===== config.mk =====
export PLATFORM = asap7
export DESIGN_NAME = branch_sequencer
export DESIGN_NICKNAME = d
export VERILOG_FILES = /design/src/rtl/branch_sequencer.sv
export SDC_FILE = /design/constraint.sdc
export NUM_CORES = 1
export LEC_CHECK = 0
export ABC_AREA = 1
export BUFFER_PORTS_ARGS = -buffer_cell BUFx2_ASAP7_75t_R
export CORE_ASPECT_RATIO = 1.75
export CORE_MARGIN = 0.5
export CORE_UTILIZATION = 40
export CORNER = WC
export CTS_BUF_LIST = BUFx16f_ASAP7_75t_R
export DETAILED_ROUTE_END_ITERATION = 16
export HOLD_SLACK_MARGIN = 6.0
export PLACE_DENSITY_LB_ADDON = 0.05
export SLEW_MARGIN = 5
export SYNTH_ARGS = -nofsm -noshare
export SYNTH_HDL_FRONTEND = slang
export SYNTH_SLANG_ARGS = --single-unit
export TNS_END_PERCENT = 20

===== constraint.sdc =====
# times in ps, capacitances in fF
create_clock -name clk -period 739 [get_ports clk]
set_input_delay 36.95 -clock clk [delete_from_list [all_inputs] [get_ports clk]]
set_output_delay 36.95 -clock clk [all_outputs]
set_load 10 [all_outputs]

===== src/rtl/branch_sequencer.sv =====
// Program-flow sequencer: decodes instruction flow class, updates the PC and drives a
// return-stack RAM. Optional macro BSEQ_ERR_HALT_EN parks the FSM in a HALT state on stack errors.
module branch_sequencer #(
   parameter int unsigned ADDR_W = 14,
   parameter int unsigned DEPTH  = 8,
   parameter int unsigned SP_W   = 3
) (
   input  logic              clk,
   input  logic              rst,
   input  logic              instr_valid,
   output logic              instr_ready,
   input  logic [ADDR_W+2:0] instr,
   output logic [ADDR_W-1:0] pc,
   output logic              stk_we,
   output logic [SP_W-1:0]   stk_addr,
   output logic [ADDR_W-1:0] stk_wdata,
   input  logic [ADDR_W-1:0] stk_rdata,
   output logic [SP_W:0]     depth,
   output logic              ovf_err,
   output logic              udf_err,
   input  logic              err_clr
);

   localparam logic [2:0] ClsJmp  = 3'b001;
   localparam logic [2:0] ClsSkip = 3'b010;
   localparam logic [2:0] ClsCall = 3'b011;
   localparam logic [2:0] ClsRet  = 3'b100;

   localparam logic [ADDR_W-1:0] PcOne    = 1;
   localparam logic [ADDR_W-1:0] PcTwo    = 2;
   localparam logic [SP_W-1:0]   SpOne    = 1;
   localparam logic [SP_W:0]     DepOne   = 1;
   localparam logic [SP_W:0]     DepthFull = DEPTH[SP_W:0];

`ifdef BSEQ_ERR_HALT_EN
   typedef enum logic [1:0] {StIdle, StExec, StRdWait, StHalt} state_e;
`else
   typedef enum logic [1:0] {StIdle, StExec, StRdWait} state_e;
`endif

   state_e              state_q, state_d;
   logic [ADDR_W+2:0]   instr_q;
   logic                instr_ld;
   logic [ADDR_W-1:0]   pc_q, pc_d;
   logic [SP_W-1:0]     sp_q, sp_d;
   logic [SP_W:0]       depth_q, depth_d;
   logic                ovf_q, ovf_d, ovf_set;
   logic                udf_q, udf_d, udf_set;

   logic [2:0]          cls;
   logic [ADDR_W-1:0]   target;
   logic [ADDR_W-1:0]   pc_inc;

   assign cls    = instr_q[ADDR_W+2:ADDR_W];
   assign target = instr_q[ADDR_W-1:0];
   assign pc_inc = pc_q + PcOne;

   always_comb begin
      state_d     = state_q;
      pc_d        = pc_q;
      sp_d        = sp_q;
      depth_d     = depth_q;
      ovf_set     = 1'b0;
      udf_set     = 1'b0;
      instr_ld    = 1'b0;
      instr_ready = 1'b0;
      stk_we      = 1'b0;
      stk_addr    = '0;
      stk_wdata   = '0;

      unique case (state_q)
         StIdle: begin
            instr_ready = 1'b1;
            if (instr_valid) begin
               instr_ld = 1'b1;
               state_d  = StExec;
            end
         end

         StExec: begin
            state_d = StIdle;
            case (cls)
               ClsJmp:  pc_d = target;
               ClsSkip: pc_d = pc_q + PcTwo;
               ClsCall: begin
                  if (depth_q == DepthFull) begin
                     ovf_set = 1'b1;
`ifdef BSEQ_ERR_HALT_EN
                     state_d = StHalt;
`else
                     pc_d    = pc_inc;
`endif
                  end else begin
                     stk_we    = 1'b1;
                     stk_addr  = sp_q;
                     stk_wdata = pc_inc;
                     sp_d      = sp_q + SpOne;
                     depth_d   = depth_q + DepOne;
                     pc_d      = target;
                  end
               end
               ClsRet: begin
                  if (depth_q == '0) begin
                     udf_set = 1'b1;
`ifdef BSEQ_ERR_HALT_EN
                     state_d = StHalt;
`else
                     pc_d    = pc_inc;
`endif
                  end else begin
                     // Address goes out now; the RAM returns the entry during RDWAIT.
                     stk_addr = sp_q - SpOne;
                     state_d  = StRdWait;
                  end
               end
               default: pc_d = pc_inc;
            endcase
         end

         StRdWait: begin
            pc_d    = stk_rdata;
            sp_d    = sp_q - SpOne;
            depth_d = depth_q - DepOne;
            state_d = StIdle;
         end

`ifdef BSEQ_ERR_HALT_EN
         StHalt: begin
            if (err_clr) state_d = StIdle;
         end
`endif

         default: state_d = StIdle;
      endcase

      // A new error in the same cycle as err_clr keeps its flag set.
      ovf_d = (ovf_q & ~err_clr) | ovf_set;
      udf_d = (udf_q & ~err_clr) | udf_set;
   end

   always_ff @(posedge clk) begin
      if (rst) begin
         state_q <= StIdle;
         instr_q <= '0;
         pc_q    <= '0;
         sp_q    <= '0;
         depth_q <= '0;
         ovf_q   <= 1'b0;
         udf_q   <= 1'b0;
      end else begin
         state_q <= state_d;
         if (instr_ld) instr_q <= instr;
         pc_q    <= pc_d;
         sp_q    <= sp_d;
         depth_q <= depth_d;
         ovf_q   <= ovf_d;
         udf_q   <= udf_d;
      end
   end

   assign pc      = pc_q;
   assign depth   = depth_q;
   assign ovf_err = ovf_q;
   assign udf_err = udf_q;

endmodule


==> results of run 1 <==
-- worst max path at each step --
stage / startpoint / slack, ps / endpoint
floorplan: depth[3]$_SDFFE_PP0P_ / 265 / stk_wdata[5]
CTS: state_q[1]$_SDFFE_PP0P_ / 165 / stk_wdata[6]
detailed placement: depth[3]$_SDFFE_PP0P_ / 225 / pc[10]$_SDFFE_PP0P_
global route: state_q[1]$_SDFFE_PP0P_ / 148 / stk_wdata[6]
finish: state_q[1]$_SDFFE_PP0P_ / 171 / stk_wdata[6]
global placement: depth[3]$_SDFFE_PP0P_ / 222 / pc[10]$_SDFFE_PP0P_
-- Yosys cell counts (all sizes together), types with 2 or more instances --
cell     n  area, sq um
AO21    31        2.712
BUF     23        2.129
NOR3     5       0.8019
OAI22    2       0.2916
NAND2   45        4.345
AND3     9       0.7873
AND4     2       0.2041
XOR2     9        1.443
AO32     2       0.2333
OA21    38        3.878
OR3      4       0.3499
NAND3    6       0.9623
AOI21   43        5.016
INV     56        2.624
OAI21   28        3.266
NOR2    34        3.033
AND2    13        1.137
DFFHQN  42        12.25
-- state kept, by name, indices dropped and copies added, names as in the netlist --
name	count
sp_q	3
instr_q	17
depth	4
ovf_err	1
udf_err	1
state_q	2
pc	14
-- layout make-up --
type | count | area [sq um]
repair buffers | 75 | 5.468
multi-input cells | 276 | 29.13
fillers | 679 | 58.22
inverters | 56 | 2.624
clock buffers | 7 | 2.245
flip-flops and latches | 42 | 12.25
well taps | 104 | 3.033
-- placed cells by master, fill, tap and decap left out, drive strengths merged --
| cell type | n |
|---|---|
| OR3 | 4 |
| NOR3 | 5 |
| OA211 | 1 |
| AND4 | 2 |
| OR2 | 1 |
| AO32 | 2 |
| XNOR2 | 1 |
| AND3 | 9 |
| NAND2 | 45 |
| NOR2 | 34 |
| NAND3 | 6 |
| MAJ | 1 |
| AOI21 | 43 |
| AO21 | 31 |
| AND2 | 13 |
| AOI211 | 1 |
| DFFHQN | 42 |
| BUF | 82 |
| INV | 56 |
| XOR2 | 9 |
| OAI22 | 2 |
| OA21 | 38 |
| OAI21 | 28 |
-- worst reg2reg max path, stage delays in order, from the launching register on --
cell      delay, ps
DFFHQNx1        101
INVx3            21
AND4x1           39
AOI21x1         101
INVx2            61
NAND2x2          86
NOR3x1           55
OAI21x1          27
AOI21x1          17
-- layer usage --
metal / vias to the layer above / wire [microns]
M1: 1411 / -
M2: 1912 / 361
M3: 146 / 616
M4: 43 / 55
M5: 0 / 33
M6: 0 / 0
M7: - / 0
-- power breakdown --
part	switching (mW)	internal [mW]
combinational	0.0210	0.0133
sequential	0.00284	0.0573
clock	0.0222	0.0508
-- per-stage QoR --
step / instances / power [mW] / util [%] / worst slack (ps)
3_3_place_gp: 553 / 0.09663 / 46.48 / 222.3
4_1_cts: 560 / 0.1691 / 48.46 / 165.4
2_1_floorplan: 397 / 0.09122 / - / 265.0
5_1_grt: 560 / 0.1719 / 48.46 / 147.8
6_report: 560 / 0.1681 / 48.46 / 171.4
3_5_place_dp: 553 / 0.09662 / 46.48 / 224.6
-- logic make-up after synthesis --
kind of cell               after synthesis  share of synthesized area [%]
AOI/OAI and AO/OA                      146                          34.01
xor gates and xnor gates                10                          3.477
adders and majority gates                1                         0.2845
buffers and inverters                   79                          10.30
DFF                                     42                          26.55
and+or+nand+nor                        119                          25.38
==> results.json, run 1 <==
{
  "p_leak_nw": 723.0,
  "drcViolationCount": 0,
  "m2_usage_pct": 18.90,
  "clk_latency_ps": 57,
  "min_from": "instr_valid",
  "grt_usage_pct": 9.968,
  "drtAntennaViolNets": 0,
  "r2r_cells": 8,
  "finalCritPeriodShare_pct": 76.80,
  "num_rows": 52,
  "cts_resized": 0,
  "routed_wl_microns": 1066,
  "cts_made_buffers": 5,
  "peakVddDrop_v": 0.001101,
  "grt_pass1_wl_microns": 1675,
  "synth_cells": 397,
  "status": "finished, final reports clean",
  "grt_pass1_vias": 3484,
  "min_to": "state_q[0]$_SDFFE_PP0P_",
  "cp.depth": 6,
  "arrival_ps": 531,
  "via_per_inst": 6.271,
  "r2r_end": "pc[10]$_SDFFE_PP0P_",
  "worstSetupPathType": "flip-flop to output port",
  "fin_skew_ps": 3.869,
  "pin_count": 74,
  "syn2layout_area_growth_pct": 18.68,
  "die_x_microns": 9.117,
  "cp_max_fo": 17,
  "maxSlewViolCount": 0,
  "synth_seq_cells": 42,
  "setup_tns_ps": 0,
  "vias": 3512,
  "start_util_pct": 40.84,
  "die_area_sq_um": 138.6,
  "slowest_stage": "NAND2x2",
  "slowest_delay_ps": 137,
  "die_y_microns": 15.21,
  "syn_area_per_cell_sq_um": 0.1162,
  "synth_warnings": 1,
  "max_slew_margin_pct": 20.00,
  "hold_buffers": 0,
  "wl_per_cell_microns": 1.904,
  "hold_class": "primary input to flip-flop",
  "cts_tree": "done",
  "grt_use_m3_pct": 23.94,
  "dp_hpwl_microns": 839,
  "cap_violations": 0,
  "cp-end-kind": "output port",
  "drt_iter0_drc": 22,
  "syn_nets": 432,
  "post-cts-setup-buffers": 0,
  "clock_sinks": 42,
  "worst_pin_slew_ps": 256.0,
  "clockRootBuffer": "BUFx16f",
  "fin_area_sq_um": 54.75,
  "crit_required_ps": 702,
  "gp_congestion": 0.5582,
  "hold_viol": 0,
  "use_m4_pct": 1.637,
  "finalSetupViolCount": 0,
  "whs_ps": 17.43,
  "final_nets": 491,
  "rsz0062_at_grt": "no",
  "r2r_slack_ps": 219,
  "grt.busiest_layer": "M3",
  "reg2reg_from": "depth[3]$_SDFFE_PP0P_",
  "syn-cell-area_sq_um": 46.13,
  "diodes": 0,
  "cp_top_family": "simple AND/OR/NAND/NOR gates",
  "drive_above_1_share_pct": 35.31,
  "core_area_sq_um": 113.0,
  "ys_types": 31,
  "first_pass_iters": 2,
  "cp-start-kind": "flip-flop",
  "portBuffers": 73,
  "power_density_nw_per_um2": 3071,
  "placed_area_sq_um": 52.50,
  "grt-ovfl-total": 0,
  "seq_area_frac_synth_pct": 26.55,
  "crit_buf_inv": 3,
  "async_flop_share_pct": 0,
  "hold-path-cell-count": 2,
  "synth-main-ff-cell": "DFFHQNx1",
  "path_cells": "INVx1 > NOR2x1 > NAND2x2 > INVx2 > AND2x2 > BUFx2",
  "min_period_ps": 567.6,
  "cts_buffer_depth": 2,
  "htreeDepth": 2,
  "clk_pin_slew_ps": 16,
  "grt_max_degree": 23,
  "fmax_mhz": 1762
}
(Power assumes the default switching activity.)
==> inputs of run 2 (changes only) <==
==> constraint.sdc (replaced) <==
# times in ps, capacitances in fF
create_clock -name clk -period 540 [get_ports clk]
set_input_delay 27 -clock clk [delete_from_list [all_inputs] [get_ports clk]]
set_output_delay 27 -clock clk [all_outputs]
set_load 10 [all_outputs]
==> results.json, run 2 (synthesis results as in run 1) <==
{
  "status": "finished, final reports clean",
  "clock_sinks": 42,
  "cp-end-kind": "output port",
  "stdcell_count": 581,
  "setup_tns_ps": 0,
  "grt-ovfl-total": 0,
  "fin_skew_ps": 3.565,
  "grt_max_degree": 22,
  "arrival_ps": 482,
  "cts_tree": "done",
  "finalSetupViolCount": 0,
  "cap_violations": 0,
  "drtAntennaViolNets": 0,
  "first_pass_iters": 2,
  "grt_pass1_vias": 3489,
  "die_y_microns": 15.21,
  "via_per_inst": 6.093,
  "cts_made_buffers": 5,
  "final_cell_mix": "BUFx2 (91), INVx1 (50), AOI21x1 (43)",
  "crit_start": "pc[1]$_SDFFE_PP0P_",
  "min_period_ps": 508.8,
  "cts_resized": 0,
  "hold_class": "primary input to flip-flop",
  "peakVddDrop_v": 0.001916,
  "placed_area_sq_um": 53.41,
  "worst_pin_slew_ps": 230.0,
  "pin_count": 74,
  "hold_viol": 0,
  "fin_ws_ps": 31.15,
  "final_common_cell": "BUFx2",
  "p_sw_uw": 64.14,
  "min_from": "instr[16]",
  "num_rows": 52,
  "die_x_microns": 9.117,
  "fmax_mhz": 1965,
  "clockRootBuffer": "BUFx16f",
  "slowest_stage": "DFFHQNx1",
  "drcViolationCount": 0,
  "routed_wl_microns": 1083,
  "cp-start-kind": "flip-flop",
  "worstSetupPathType": "flip-flop to output port",
  "drt_iter0_drc": 22,
  "internal_power_uw": 158.4,
  "dp_hpwl_microns": 838.8,
  "diodes": 0,
  "crit_buf_inv": 1,
  "fin_area_sq_um": 56.18,
  "path_common_cell": "AND2x2",
  "grt_pass1_wl_microns": 1669,
  "final_nets": 511,
  "vias": 3540,
  "max_flop_register": "instr_q",
  "seqPwrFrac_pct": 36.6,
  "cp_top_family": "simple AND/OR/NAND/NOR gates",
  "p_comb_share_pct": 22.2,
  "clk_latency_ps": 57,
  "portBuffers": 73,
  "htreeDepth": 2,
  "switching_share_pct": 28.72,
  "rsz0062_at_grt": "no",
  "crit_required_ps": 513,
  "p_leak_nw": 752.0,
  "drive_above_1_share_pct": 37.95,
  "syn2layout_area_growth_pct": 21.78,
  "dp.cells": 565,
  "slowest_delay_ps": 109,
  "core_area_sq_um": 113.0,
  "maxSlewViolCount": 0,
  "cp_max_fo": 6,
  "gp_congestion": 0.5764,
  "grt_usage_pct": 10.00,
  "die_area_sq_um": 138.6,
  "largest_reg_flops": 17,
  "path_cells": "NOR2x2 > AND2x2 > NAND2x1 > NOR2x1 > XOR2x2 > AND2x2 > BUFx2",
  "clk_pin_slew_ps": 17,
  "cts_buffer_depth": 2,
  "place_ws_ps": 62.96,
  "start_util_pct": 40.84,
  "power_density_nw_per_um2": 3975,
  "finalCritPeriodShare_pct": 94.23,
  "wl_per_cell_microns": 1.864,
  "max_slew_margin_pct": 28.12,
  "clkPwrFrac_pct": 41.1,
  "reg2reg_from": "depth[0]$_SDFFE_PP0P_"
}
-- run 2: layout make-up --
class	count	area (sq um)
repair buffers	95	7.100
multi-input cells	276	29.13
well taps	104	3.033
flip-flops and latches	42	12.25
clock inverters	2	0.1166
fillers	683	56.79
clock buffers	6	1.925
inverters	56	2.624
-- run 2: stage by stage --
step / total power, mW / hold WS (ps) / util (%)
detailed placement: 0.1328 / 60.79 / 47.28
global route: 0.2286 / 6.745 / 49.73
CTS: 0.2243 / 6.806 / 49.47
floorplan: 0.1246 / 30.91 / -
global placement: 0.1329 / 59.88 / 47.28
finish: 0.2233 / 8.649 / 49.73
-- run 2: power by group through the flow --
stage	registers, mW	clock network (mW)	logic (mW)
after floorplan	0.0831	0	0.0415
final	0.0818	0.0918	0.0497
after detailed placement	0.0836	0	0.0492
after global placement	0.0836	0	0.0493
after global routing	0.0820	0.0947	0.0520
after CTS	0.0818	0.0929	0.0495
-- run 2: worst paths after layout --
| path | end | slack [ps] | cells past startpoint |
|---|---|---|---|
| max | stk_wdata[6] | 31 | 7 |
| min | instr_q[16]$_SDFFE_PP0P_ | 9 | 2 |
| min reg2reg | depth[3]$_SDFFE_PP0P_ | 98 | 1 |
| max reg2reg | pc[2]$_SDFFE_PP0P_ | 75 | 8 |
-- run 2: worst reg2reg max path: cells and delay by family, from the launching register on --
family	cells	stage delay, ps
and+or+nand+nor	4	199
DFF	1	102
buffers and inverters	2	72
AOI/OAI and AO/OA	2	68
-- run 2: per-layer routing --
metal / share of wire [%] / routed length (microns) / vias up / GRT usage, %
M3: 57 / 619 / 133 / 23.90
M5: 3.0 / 32 / 0 / 2.794
M4: 4.9 / 53 / 42 / 1.699
M6: 0 / 0 / 0 / 0
M2: 35 / 378 / 1913 / 19.16
M7: 0 / 0 / - / 0
M1: - / - / 1452 / -
-- run 2: what timing repair did --
action	in CTS	in global routing
endpoints found under the hold margin	1	1
pin swaps	1	1
endpoints found under the setup margin	1	2
hold buffers	1	1
setup buffers	3	3
==> inputs of run 3 (changes only) <==
==> constraint.sdc (replaced) <==
# times in ps, capacitances in fF
create_clock -name clk -period 540 [get_ports clk]
set_input_delay 27 -clock clk [delete_from_list [all_inputs] [get_ports clk]]
set_output_delay 27 -clock clk [all_outputs]
set_load 5 [all_outputs]
==> results.json, run 3 (synthesis results as in run 1) <==
{
  "via_per_inst": 5.995,
  "rsz0062_at_grt": "no",
  "dp_hpwl_microns": 852.2,
  "start_util_pct": 40.84,
  "htreeDepth": 2,
  "grt_pass1_vias": 3512,
  "die_area_sq_um": 138.6,
  "setup_tns_ps": 0,
  "hold_class": "primary input to flip-flop",
  "drcViolationCount": 0,
  "regArea_sq_um": 12.25,
  "clockRootBuffer": "BUFx16f",
  "pin_count": 74,
  "reg2reg_from": "depth[3]$_SDFFE_PP0P_",
  "hold_viol": 0,
  "multi_input_area_sq_um": 29.19,
  "r2r_slack_ps": 81,
  "worst_pin_slew_ps": 229.0,
  "vias": 3459,
  "cp-end-kind": "output port",
  "cp_max_fo": 6,
  "drive_above_1_share_pct": 37.63,
  "cp-start-kind": "flip-flop",
  "routed_wl_microns": 1049,
  "peakVddDrop_v": 0.001804,
  "r2r_end": "sp_q[2]$_SDFFE_PP0P_",
  "gp_congestion": 0.5632,
  "status": "finished, final reports clean",
  "finalCritPeriodShare_pct": 94.26,
  "grt_usage_pct": 9.898,
  "num_rows": 52,
  "final_util_pct": 49.46,
  "final_common_cell": "BUFx2",
  "first_pass_iters": 4,
  "crit_required_ps": 513,
  "grt_pass1_wl_microns": 1663,
  "core_area_sq_um": 113.0,
  "finalSetupViolCount": 0,
  "fmax_mhz": 1965,
  "largest_reg_flops": 17,
  "min_period_ps": 509.0,
  "syn2layout_area_growth_pct": 21.11,
  "die_y_microns": 15.21,
  "clk_latency_ps": 57,
  "cts_tree": "done",
  "grt_max_degree": 22,
  "final_cell_mix": "BUFx2 (88), INVx1 (50), AOI21x1 (43)",
  "maxSlewViolCount": 0,
  "cts_buffer_depth": 2,
  "max_flop_register": "instr_q",
  "worstSetupPathType": "flip-flop to output port",
  "max_slew_margin_pct": 28.45,
  "portBuffers": 73,
  "endpoint": "stk_wdata[6]",
  "cts_made_buffers": 5,
  "r2r_cells": 9,
  "crit_start": "pc[1]$_SDFFE_PP0P_",
  "min_from": "instr[8]",
  "power_density_nw_per_um2": 3908,
  "fill_cells": 657,
  "diodes": 0,
  "fin_skew_ps": 4.109,
  "final_nets": 507,
  "clk_pin_slew_ps": 17,
  "wl_per_cell_microns": 1.818,
  "clock_sinks": 42,
  "die_x_microns": 9.117,
  "grt-ovfl-total": 0,
  "arrival_ps": 482,
  "drtAntennaViolNets": 0,
  "p_leak_nw": 744.5,
  "drt_iter0_drc": 26,
  "cap_violations": 0
}
==> run 3: changes by cell type in the layout (fill, tap and decap cells not counted), sizes merged <==
cell,change
BUF,-4
==> run 3: power by group <==
group | leakage (nW) | internal [mW] | switching (mW) | total, mW
Combinational | 587 | 0.0188 | 0.0261 | 0.0455
Clock | 43.8 | 0.0606 | 0.0301 | 0.0907
Sequential | 113 | 0.0785 | 0.00355 | 0.0822
Total | 744 | 0.158 | 0.0597 | 0.218
==> run 3: what timing repair did <==
item,4_1_cts,5_1_grt
hold endpoints to repair,1,0
setup endpoints to repair,0,7
resized for setup,0,1
hold buffers,1,0
setup buffers,0,4
==> run 3: per-layer routing <==
metal  track usage (%)  routed length [microns]  up-vias
M7                   0                        0        -
M6                   0                        0        0
M5               2.794                       34        0
M4               1.668                       56       39
M3               23.27                      600      143
M2               19.36                      358     1833
M1                   -                        -     1444
==> run 3: metrics by stage <==
step / power [mW] / hold slack (ps) / worst slack, ps / cells / cell area (sq um)
finish: 0.2184 / 7.707 / 31.01 / 577 / 55.87
global route: 0.2241 / 6.415 / 18.02 / 577 / 55.87
CTS: 0.2197 / 6.768 / 5.459 / 573 / 55.45
detailed placement: 0.1294 / 60.31 / 66.06 / 564 / 53.33
global placement: 0.1294 / 59.96 / 65.53 / 564 / 53.33
floorplan: 0.1214 / 30.91 / 113.7 / 397 / 46.13
==> run 3: area by class of cell <==
| type | instances | area share (%) |
|---|---|---|
| clock buffers | 6 | 3.445 |
| multi-input cells | 276 | 52.24 |
| repair buffers | 91 | 12.06 |
| flip-flops and latches | 42 | 21.92 |
| clock inverters | 2 | 0.2088 |
| inverters | 56 | 4.697 |
| well taps | 104 | 5.428 |
==> run 3: how the worst min path moves through the flow <==
stage	to	cells after the start	slack, ps
final	instr_q[8]$_SDFFE_PP0P_	2	8
after global routing	instr_q[3]$_SDFFE_PP0P_	2	6
after CTS	instr_q[3]$_SDFFE_PP0P_	2	7
after detailed placement	state_q[0]$_SDFFE_PP0P_	2	60
after global placement	state_q[0]$_SDFFE_PP0P_	2	60
after floorplan	state_q[0]$_SDFFE_PP0P_	1	31
==> run 3: worst max-delay path, cell delays in order (launching register included) <==
cell	delay, ps
DFFHQNx1	113
NOR2x2	47
AND2x2	57
NAND2x2	32
NOR2x1	35
XOR2x2	66
AND2x2	33
BUFx2	40
